===== src/rtl/square_seq_ctrl.sv =====
// square_seq_ctrl: duty-unit sequencer for one APU square channel.
// Holds the mode and 11-bit period registers, runs the frequency
// down-counter on ACLK1 enables, and steps the 3-bit duty counter.
//
// Interface contract: there is no valid/ready handshake anywhere in this
// block. WR0/WR2/WR3 are one-cycle write strobes and are always accepted.
// FLOAD/FCO are one-cycle, fire-and-forget output strobes.
module square_seq_ctrl (
  input  logic       CLK,
  input  logic       RES,
  input  logic       ACLK1,
  input  logic       WR0,
  input  logic       WR2,
  input  logic       WR3,
  input  logic [7:0] DB,
  output logic       FLOAD,
  output logic       FCO,
  output logic [2:0] STEP,
  output logic       MUTE,
  output logic       DUTY
);

  logic [1:0]  mode;
  logic [10:0] period;
  logic [10:0] period_next;
  logic [10:0] cnt;
  logic [2:0]  step;
  logic        fload_q;
  logic        fco_q;
  logic        duty_raw;

  // Period as it stands after any write on this edge. A reload that lands
  // on the same edge as a period write must pick up the new value.
  always_comb begin
    period_next = period;
    if (WR2) period_next[7:0]  = DB;
    if (WR3) period_next[10:8] = DB[2:0];
  end

  // Registers, timer, duty step and reload strobes.
  always_ff @(posedge CLK or posedge RES) begin
    if (RES) begin
      mode    <= 2'd0;
      period  <= 11'd0;
      cnt     <= 11'd0;
      step    <= 3'd0;
      fload_q <= 1'b0;
      fco_q   <= 1'b0;
    end else begin
      if (WR0) mode <= DB[7:6];
      period  <= period_next;
      fload_q <= 1'b0;
      fco_q   <= 1'b0;
      if (ACLK1) begin
        if (cnt == 11'd0) begin
          cnt     <= period_next;
          fload_q <= 1'b1;
          fco_q   <= 1'b1;
          step    <= step - 3'd1;
        end else begin
          cnt <= cnt - 11'd1;
        end
      end
      // The phase reset overrides a step decrement on the same edge.
      if (WR3) step <= 3'd0;
    end
  end

  // Duty table lookup, driven only from registered mode and step.
  always_comb begin
    duty_raw = 1'b0;
    case (mode)
      2'd0: duty_raw = (step == 3'd7);
      2'd1: duty_raw = (step >= 3'd6);
      2'd2: duty_raw = step[2];
      2'd3: duty_raw = (step <= 3'd5);
      default: duty_raw = 1'b0;
    endcase
  end

  assign MUTE  = (period[10:3] == 8'd0);
  assign DUTY  = duty_raw & ~MUTE;
  assign STEP  = step;
  assign FLOAD = fload_q;
  assign FCO   = fco_q;

endmodule


===== config.mk =====
export PLATFORM = ihp-sg13g2
export DESIGN_NAME = square_seq_ctrl
export DESIGN_NICKNAME = d
export VERILOG_FILES = /design/src/rtl/square_seq_ctrl.sv
export SDC_FILE = /design/constraint.sdc
export NUM_CORES = 1
export LEC_CHECK = 0
export BUFFER_PORTS_ARGS = -buffer_cell sg13g2_buf_2
export CAP_MARGIN = 25
export CORE_MARGIN = 30
export CORE_UTILIZATION = 40
export CTS_CLUSTER_DIAMETER = 80
export DETAILED_ROUTE_END_ITERATION = 6
export REMOVE_ABC_BUFFERS = 1
export SKIP_LAST_GASP = 1
export SLEW_MARGIN = 10
export SYNTH_ARGS = -nofsm -noshare
export SYNTH_HDL_FRONTEND = slang
export SYNTH_SLANG_ARGS = --single-unit

===== constraint.sdc =====
create_clock -name CLK -period 1.3 [get_ports CLK]
set_input_delay 0.065 -clock CLK [delete_from_list [all_inputs] [get_ports CLK]]
set_output_delay 0.065 -clock CLK [all_outputs]
set_load 0.005 [all_outputs]

Word-level counts from Yosys, hierarchy flattened. Index checks and enable logic that the tools add are counted.

Add/sub/neg operators: 2. $lt $le $gt $ge: 2. Equal/unequal tests: 4. Multiplexer cells: 9. Bitwise operators: 2. Reduce and logical (&&, ||, !) cells: 6.

Operators by type and width (number): 3-bit two-way mux (4); 11-bit zero test (1); 11-bit two-way mux (1); 11-bit by 1-bit subtractor with 11-bit output, second input constant (1); 8-bit zero test (1); 8-bit two-way mux (1); 2-bit equality test, second input constant (2); 1-bit case mux with 4 select lines (1); 2-bit nonzero test (2); 3-bit equality test, second input constant (1); 3-bit greater-or-equal comparator, second input constant (1); 3-bit <= comparator, second input constant (1); 3-bit by 1-bit subtractor with 3-bit output, second input constant (1); 2-bit by 1-bit equality test with 1-bit output, second input constant (1); 2-bit zero test (1); 1-bit two-way mux (2); 2-bit AND reduction (1); 1-bit AND (1); 1-bit NOT (1).

Register bits: 28. Output and inout bits: 7. Logic and storage cells: 30.

Longest topological paths before layout. Gate-level depths: netlist of the first run.

Depth after elaboration: 4. Mapped depth: 5. Mapped depth without buffers: 4.

Worst setup path after synthesis of the first run. OpenSTA, ideal clock, no wires.

Path type: register to register. Start point: register cnt[5]. End point: register step[2], in the netlist STEP[2]. Arrival time: 899 ps. Data required time: 1174 ps. Path slack: 275 ps. Stages on the path, launching flop included: 6. Buffers on the path: 1. Path through: dfrbpq_1 > or3_2 > or4_2 > buf_8 > or3_1 > a21oi_1.

Word-level cells in the longest chain between the ends: 3.

Ends and longest elaborated chain: start, declared (RTL line 26) `logic [10:0] cnt;`; start signal, assigned (RTL line 56) `cnt <= period_next;`; start signal, assigned (RTL line 61) `cnt <= cnt - 11'd1;`; 11-bit zero test (RTL line 55) `if (cnt == 11'd0) begin`; 2-bit nonzero test (no line); 2-bit AND reduction (no line); end signal, assigned (RTL line 59) `step <= step - 3'd1;`; end, declared (RTL line 27) `logic [2:0] step;`.

Every way passes these cells. A chain may end at the register's enable or synchronous reset.

Final worst setup path of the first run.
Start point: register cnt[4]. End point: register cnt[10].

Word-level cells in the longest chain between the ends: 2. Elaborated cells between the ends (all ways): 3. Those cells by class: 1 x add/sub; 1 x mux; 1 x reduce/logical.

Ends and longest elaborated chain (RTL line): 11-bit by 1-bit subtractor with 11-bit output or 11-bit zero test (tied branches) (61, 55); 11-bit two-way mux (*) (55).

Every way passes the cells marked *; elsewhere a longest branch is shown, timed or not.

==> out/metrics.yaml, run 1 <==
dp_cells: 144
insertedDiodeCount: 0
layout.area.seq_mm2: 0.00137
grt_pass1_vias: 1016
type_of_the_most_critical_hold_path: "in -> reg"
clock_sink_count: 28
cpMaxStageDelayCell: "dfrbpq_1"
crit_path_cell_trace: "nor2_1 > nand3_1 > buf_4 > nor4_1 > mux2_1"
cts.repair_timing.setup_buffer_count: 0
antenna_violations_before_repair: 0
pin_count_of_the_biggest_net_entering_global_routing: 9
route.vias.total: 974
cp.arrival_ps: 1170
setup.worst_path.end_class: "register"
clkLatencyLatePin_ps: 200
netlist-cell-type-count: 26
pin_count: 21
metal4RoutedLength_um: 97
floorplan.tapcells: 0
postSynthAreaPerCell_um2: 20.2
wire_length_of_the_first_global_routing_pass_um: 6480
share_of_the_clock_period_used_by_the_worst_path_after_layout_pct: 84.1
number_of_nets_in_the_finished_design: 165
h-tree-depth: 2
multi_input_area_um2: 927
cts_hold_repair.buffers: 0
die_h_um: 137
buffer_ports.inserted: 20
cts_tree: "built"
wirelength_um: 4220
metal3_wirelength_from_detailed_routing_um: 1970
slowest_delay_ps: 210
period_needed_ps: 1090
power_per_cell_area_mw_per_mm2: 842
outcome: "finished, final reports clean"
netlist_instances: 118
globalplace.congestion: 0.518
cts.clk_slew.worst_paths_ps: 50
placementRows: 20
number_of_gates_resized_after_cts: 0
power.static_leakage_nw: 206
area_growth_pct: 11.8
whs_ps: 62.0
grt_use_total_pct: 3.08
number_of_slew_limit_violations_in_the_final_report: 0
final.setup.worst_slack_ps: 206
dp_worst_setup_slack_ps: 213
cts_bufs_inserted: 5
crit_path_max_fanout: 8
overflow: 0
ir_drop_mv: 3.48
report.final.hold_viol_count: 0
dp.final_hpwl_um: 3390
finalSetupTns_ps: 0
worst_setup_path_start_kind: "register"
grt_setup_unrepaired: "false"
wl_per_cell_um: 28.3
worstPathRequired_ps: 1380
die-area_mm2: 0.0188
dr.pass1.iters: 4
detailedRoute.firstIterationViolations: 45
detail-route-antenna-nets: 0
most_frequent_standard_cell_in_the_layout_excluding_fill_and_tap_cells: "dfrbpq_1"
synth_sequential_area_ratio_pct: 57.6
area_of_the_core_mm2: 0.00581
clock-skew-final_ps: 8.40
max_slew_margin_pct: 90.9
start_util_pct: 41.0
detail_route.wirelength.metal2_um: 2150
synth_area_mm2: 0.00238
critical_path_class: "reg -> reg"
instances_no_fill: 149
layout-drive-gt1-share_pct: 21.5
highest_count_cells_in_the_layout_ignoring_fill_and_taps: "28 x dfrbpq_1, 20 x buf_2, 17 x mux2_1, 12 x nor2_1"
clockRootBuffer: "buf_4"
layout.filler_cells: 358
setup_violations: 0
fmax_ghz: 0.914
maxCapViolations: 0
die_x_extent_um: 137
via_per_inst: 6.54
timing_worst_slew_pin_value_ps: 228
total_power_w: 0.00224
synth_register_bits: 28
synth_warnings: 1
remaining_drc_errors: 0
ctsLongestPathBuffers: 2
drv_fanout: 0
## layout make-up
cell class                      instances  share of cell area, %
Sequential cell                        28                   51.5
Timing Repair Buffer                   31                   10.1
Inverter                                4                  0.818
Multi-Input combinational cell         81                   34.8
Clock buffer                            5                   2.73
## worst max-delay path: cells and delay by family (launching register included)
kind	cells	cell delay (ps)
simple gates	3	430
flops	1	210
buf+inv	1	140
mux	1	190
## metal layers
metal	global-route usage, %	part of all wire, %
Metal5	0	0
Metal4	0	2.3
Metal3	4.98	47
Metal2	7.63	51
## registers in the layout, indices dropped and copies added (netlist names)
name / count
FCO: 1
STEP: 3
cnt: 11
mode: 2
period: 11
## cell families (layout without fill, tap and decap cells)
logic type,after synthesis,in the layout,share of synthesized area (%)
AND/OR/NAND/NOR,46,46,18.8
flip-flops,28,28,57.6
AO/OA/AOI/OAI,17,17,6.63
multiplexers,17,17,13.0
buffers and inverters,9,40,3.43
XOR/XNOR,1,1,0.610
## power by group
group          total, W  internal, W  switching (W)
combinational  0.000405     0.000196       0.000209
clock          0.000313     0.000142       0.000170
sequential      0.00152      0.00141       0.000112
## Yosys cell counts
cell type   n  share of area, %
nor4_1      6               2.7
buf_4       1              0.61
a21oi_1     6               2.3
nand3b_1    1              0.53
and4_1      1              0.61
nor2b_1     2              0.76
buf_8       1              0.99
nand4_1     3               1.4
nand2b_1    2              0.76
inv_1       4              0.91
nor3_1      5               1.9
xnor2_1     1              0.61
or3_1       1              0.53
nand2_1     5               1.5
buf_1       3              0.91
and2_1      1              0.38
or4_2       2               1.4
or3_2       2               1.2
dfrbpq_1   28                58
o21ai_1    10               3.8
nor2b_2     1              0.53
mux2_1     17                13
nor2_1     12               3.7
a21o_1      1              0.53
nor2_2      1              0.46
nand3_1     1              0.38
## metrics by stage
step           area (um2)  util [%]
5_1_grt              2660      45.8
3_3_place_gp         2590      44.6
2_1_floorplan        2320         -
6_report             2660      45.8
4_1_cts              2660      45.8
3_5_place_dp         2590      44.6
## path summary, 6_finish.rpt
kind | endpoint | slack (ps) | depth (start not counted) | start
hold / removal | STEP[2] | 60 | 2 | WR3
min in group asynchronous | cnt[6] | 210 | 2 | RES
hold reg to reg | cnt[6] | 320 | 2 | cnt[6]
setup / recovery | cnt[10] | 210 | 5 | cnt[4]
max in group asynchronous | FCO | 790 | 3 | RES
setup reg to reg | cnt[10] | 210 | 5 | cnt[4]
No activity file was read; power rests on OpenSTA's default activity.
==> run 2: changes to the inputs <==
- clock period: 1.3 -> 1 ns (I/O delays scaled with it)
==> run 2 against run 1 <==
The flow now finishes with violations (negative setup slack). Sequential power increased by 27%. Critical endpoint is now STEP[0]. Register-to-register slack got worse by 230 ps. Utilization increased by 3.2 points. Combinational power increased by 81%. Design area increased by 7.0%. Die area unchanged. Largest cell class unchanged. Largest power group unchanged. Highest routed layer unchanged.
==> out/metrics.yaml, run 2 (synthesized netlist as in run 1, its figures left out) <==
outcome: "finished with violations"
failing_checks: "negative setup slack"
clock-skew-final_ps: 5.60  # -2.80 ps
number_of_nets_in_the_finished_design: 182  # +10%
type_of_the_most_critical_hold_path: "in -> reg"
ir_drop_mv: 4.79  # +38%
h-tree-depth: 2  # unchanged
start_util_pct: 41.0  # unchanged
antenna_violations_before_repair: 0  # unchanged
number_of_slew_limit_violations_in_the_final_report: 0  # unchanged
hold_start: "WR3"
detailedRoute.firstIterationViolations: 34  # -24%
overflow: 0  # unchanged
layout.filler_cells: 348  # -2.8%
maxCapViolations: 0  # unchanged
grt_setup_unrepaired: "true"
wire_length_of_the_first_global_routing_pass_um: 7010  # +8.1%
area_growth_pct: 19.7
dp.final_hpwl_um: 3590  # +5.9%
layout-drive-gt1-share_pct: 28.3  # +6.8 points
worst_hold_path_ep: "STEP[1]"
detail-route-antenna-nets: 0  # unchanged
clockRootBuffer: "buf_4"
multi_input_area_um2: 983  # +6.1%
route.vias.total: 1007  # +3.4%
dp_worst_setup_slack_ps: -59.2  # -272 ps
drv_fanout: 0  # unchanged
via_per_inst: 6.07  # -7.2%
grt_use_total_pct: 3.32  # +0.24 points
wirelength_um: 4420  # +4.9%
timing_worst_slew_pin_value_ps: 220  # -8.46 ps
critical_path_class: "reg -> reg"
die_h_um: 137  # unchanged
r2r_setup_slack_ps: -30  # -230 ps
clkLatencyLatePin_ps: 200  # about the same
cts_hold_repair.buffers: 0  # unchanged
ctsLongestPathBuffers: 2  # unchanged
placementRows: 20  # unchanged
final.setup.worst_slack_ps: -25.2  # -231 ps
grt_pass1_vias: 1056  # +3.9%
instances_no_fill: 166  # +11%
report.final.hold_viol_count: 0  # unchanged
die_x_extent_um: 137  # unchanged
fmax_ghz: 0.975  # +6.7%
dp_cells: 154  # +6.9%
remaining_drc_errors: 0  # unchanged
share_of_the_clock_period_used_by_the_worst_path_after_layout_pct: 103  # +18 points
r2r-end: "STEP[0]"
floorplan.tapcells: 0  # unchanged
globalplace.congestion: 0.516  # -0.42%
power.static_leakage_nw: 197  # -4.2%
pin_count_of_the_biggest_net_entering_global_routing: 9  # unchanged
layout.area.seq_mm2: 0.00138  # +0.40%
setup.worst_path.end_class: "register"
dr.pass1.iters: 4  # unchanged
cts.clk_slew.worst_paths_ps: 50  # about the same
worst_setup_path_start_kind: "register"
wl_per_cell_um: 26.6  # -5.9%
insertedDiodeCount: 0  # unchanged
die-area_mm2: 0.0188  # unchanged
power_per_cell_area_mw_per_mm2: 1080  # +28%
hold_depth: 2  # unchanged
placedInstanceArea_mm2: 0.00266  # +2.8%
reg2reg_from: "cnt[5]"
final_area_mm2: 0.00285  # +7.0%
period_needed_ps: 1030  # -68.6 ps
buffer_ports.inserted: 20  # unchanged
cts_bufs_inserted: 5  # unchanged
setup_violations: 4  # +4
cp.arrival_ps: 1100  # -70 ps
worstPathRequired_ps: 1080  # -300 ps
area_of_the_core_mm2: 0.00581  # unchanged
highest_count_cells_in_the_layout_ignoring_fill_and_taps: "25 x dfrbpq_1, 25 x buf_2, 23 x buf_1, 17 x mux2_1"
pin_count: 21  # unchanged
max_slew_margin_pct: 91.2  # +0.34 points
clock_sink_count: 28  # unchanged
crit_path_max_fanout: 6  # -2
finalSetupTns_ps: -53.0  # -53.0 ps
cts_tree: "built"
cells_on_worst_reg2reg_path: 5  # unchanged
[run 2: cell types whose count changed in the layout (fill, tap and decap cells not counted)]
cell	before	now
nor2_1	12	10
dfrbpq_1	28	25
buf_1	10	23
a21oi_1	6	5
nor2_2	1	3
a21oi_2	0	1
nor4_1	6	4
nor3_2	0	3
nor3_1	5	2
buf_4	6	5
dfrbpq_2	0	3
buf_2	20	25
nor4_2	0	2
[run 2: power by group]
part	total [W]	switching [W]	internal (W)
sequential	0.00193	0.0000904	0.00184
clock	0.000397	0.000212	0.000185
combinational	0.000734	0.000391	0.000343
[run 2: worst max-delay path, cell delays in order (launching register included)]
cell	delay, ps
dfrbpq_1	180
or3_2	180
or4_2	230
buf_1	90
nor2_2	60
mux2_1	160
[run 2: worst max path at each step]
stage	from	to	slack (ps)	depth (start not counted)
5_1_grt	cnt[5]	cnt[6]	-70	5
3_5_place_dp	cnt[5]	cnt[0]	-60	5
2_1_floorplan	cnt[4]	cnt[10]	-100	4
3_3_place_gp	cnt[4]	STEP[1]	-20	5
6_report	cnt[5]	STEP[0]	-30	5
4_1_cts	cnt[5]	cnt[6]	-20	5
[run 2: what timing repair did]
action,CTS,global route
gates resized for setup,4,8
setup buffers,3,4
pin swaps,1,6
endpoints found under the setup margin,10,14
endpoints found under the hold margin,0,0
[run 2: stage by stage]
| step | total power [W] | hold WS [ps] | utilization (%) |
|---|---|---|---|
| 2_1_floorplan | 0.00232 | 103 | - |
| 3_3_place_gp | 0.00257 | 247 | 45.8 |
| 3_5_place_dp | 0.00259 | 249 | 45.8 |
| 4_1_cts | 0.00302 | 41.5 | 47.8 |
| 5_1_grt | 0.00322 | 31.7 | 49.1 |
| 6_report | 0.00307 | 44.8 | 49.1 |
[run 2: routing by layer]
layer   global-route usage (%)  wire [um]  vias to the layer above
Metal1                       -          -                      540
Metal2                    8.39       2350                      447
Metal5                       0          0                        -
Metal4                       0        119                        0
Metal3                    5.24       1960                       20
[run 2: layout make-up]
type,count,area share [%]
Clock buffer,5,2.55
Sequential cell,28,48.3
Timing Repair Buffer,48,13.8
Inverter,4,0.764
Multi-Input combinational cell,81,34.5
==> run 3: changes to the inputs <==
- CORE_ASPECT_RATIO: unset -> 0.9
==> run 3 against run 2 <==
The flow still finishes with violations (negative setup slack). Non-clock buffer count shrank 1. Worst setup slack lost 63 ps. Final cell count shrank 0.60%. Highest routed layer unchanged.
==> out/metrics.yaml, run 3 (synthesized netlist as in run 1, its figures left out) <==
h-tree-depth: 2  # unchanged
setup_violations: 8  # +4
clkLatencyLatePin_ps: 200  # about the same
cts_hold_repair.buffers: 0  # unchanged
dp_cells: 154  # unchanged
wl_per_cell_um: 27.3  # +2.6%
most_frequent_standard_cell_in_the_layout_excluding_fill_and_tap_cells: "dfrbpq_1"
cts_tree: "built"
clock-skew-final_ps: 6.23  # +0.621 ps
power.static_leakage_nw: 197  # +0.14%
number_of_slew_limit_violations_in_the_final_report: 0  # unchanged
layout.filler_cells: 334  # -4.0%
pin_count: 21  # unchanged
start_util_pct: 41.1  # +0.10 points
floorplan.tapcells: 0  # unchanged
overflow: 0  # unchanged
share_of_the_clock_period_used_by_the_worst_path_after_layout_pct: 109  # +6.3 points
highest_count_cells_in_the_layout_ignoring_fill_and_taps: "26 x dfrbpq_1, 24 x buf_1, 21 x buf_2, 17 x mux2_1, 10 x o21ai_1"
clock_sink_count: 28  # unchanged
cts_bufs_inserted: 5  # unchanged
failing_checks: "negative setup slack"
crit_path_max_fanout: 6  # unchanged
worstSetupEndpoint: "STEP[1]"
cp.arrival_ps: 1160  # +60 ps
fmax_ghz: 0.919  # -5.8%
maxCapViolations: 0  # unchanged
dp.final_hpwl_um: 3490  # -2.8%
timing_worst_slew_pin_value_ps: 215  # -4.73 ps
instances_no_fill: 165  # -0.60%
clockRootBuffer: "buf_4"
power_per_cell_area_mw_per_mm2: 1090  # +1.1%
dr.pass1.iters: 4  # unchanged
reg2reg_from: "cnt[5]"
final.setup.worst_slack_ps: -88.4  # -63.2 ps
metal4RoutedLength_um: 66  # -45%
ir_drop_mv: 10.4  # +120%
r2r_setup_slack_ps: -90  # -60 ps
type_of_the_most_critical_hold_path: "in -> reg"
remaining_drc_errors: 0  # unchanged
drv_fanout: 0  # unchanged
cp-startpoint: "cnt[5]"
pin_count_of_the_biggest_net_entering_global_routing: 9  # unchanged
globalplace.congestion: 0.491  # -4.9%
die_x_extent_um: 141  # +3.0%
critical_path_class: "reg -> reg"
grt_pass1_vias: 1022  # -3.2%
grt_setup_unrepaired: "true"
area_of_the_core_mm2: 0.00579  # -0.25%
grt_use_total_pct: 3.22  # -0.095 points
area_growth_pct: 21.2
via_per_inst: 6.27  # +3.4%
detail_route.wirelength.metal2_um: 2170  # -7.5%
cells_on_worst_reg2reg_path: 4  # -1
setup.worst_path.end_class: "register"
buffer_ports.inserted: 20  # unchanged
placementRows: 19  # -5.0%
worst_setup_path_start_kind: "register"
detailedRoute.firstIterationViolations: 41  # +21%
detail-route-antenna-nets: 0  # unchanged
wire_length_of_the_first_global_routing_pass_um: 6620  # -5.6%
layout-drive-gt1-share_pct: 29.1  # +0.78 points
max_slew_margin_pct: 91.4  # +0.19 points
die-area_mm2: 0.0188  # about the same
outcome: "finished with violations"
worstPathRequired_ps: 1070  # about the same
antenna_violations_before_repair: 0  # unchanged
report.final.hold_viol_count: 0  # unchanged
cts.clk_slew.worst_paths_ps: 50  # about the same
metal3_wirelength_from_detailed_routing_um: 2270  # +16%
period_needed_ps: 1090  # +63.2 ps
insertedDiodeCount: 0  # unchanged
number_of_nets_in_the_finished_design: 181  # -0.55%
r2r-end: "STEP[1]"
total_power_w: 0.00314  # +2.4%
wirelength_um: 4510  # +2.0%
ctsLongestPathBuffers: 2  # unchanged
route.vias.total: 1035  # +2.8%
die_h_um: 133  # -2.9%
## run 3: final cells by class
class | instances | area (um2) | share of cell area, %
clock buffers | 5 | 72.6 | 2.52
repair buffers | 47 | 403 | 14.0
multi-input cells | 81 | 1010 | 35.1
flip-flops and latches | 28 | 1380 | 47.7
inverters | 4 | 21.8 | 0.755
## run 3: power by group
group          switching (W)  internal [W]  total [W]
Clock               0.000221      0.000185   0.000406
Combinational       0.000426      0.000379   0.000805
Sequential         0.0000919       0.00184    0.00193
## run 3: worst min path at each step
stage                from      end  cells past startpoint
detailed placement  DB[7]  mode[1]                      2
global route          WR3  STEP[1]                      2
global placement    DB[7]  mode[1]                      2
CTS                 ACLK1   cnt[0]                      3
floorplan             WR3  STEP[1]                      1
finish              ACLK1   cnt[0]                      3
## run 3: what timing repair did
item,CTS,global route
setup buffers,1,5
resized for setup,2,14
setup endpoints to repair,8,14
pin swaps,1,8
## run 3: metal layers
metal   up-vias  GRT usage, %  share of wire, %
Metal1      542             -                 -
Metal2      477          6.85                48
Metal3       16          6.09                50
Metal4        0             0               1.5
Metal5        -             0                 0
## run 3: critical path, stage by stage, from the launching register on
cell and delay [ps]:
dfrbpq_1 180, or3_2 180, or4_2 300, or4_2 230, a21oi_2 70
## run 3: through the flow
step	area (um2)	utilization (%)	hold slack (ps)	worst slack (ps)	TNS (ps)
finish	2880	49.8	54.9	-88.4	-540
global route	2880	49.8	40.5	-113	-853
CTS	2760	47.7	44.7	-41.2	-192
detailed placement	2660	46.0	253	-33.7	-78.3
global placement	2660	46.0	253	-7.60	-7.60
floorplan	2320	-	103	-96.5	-343
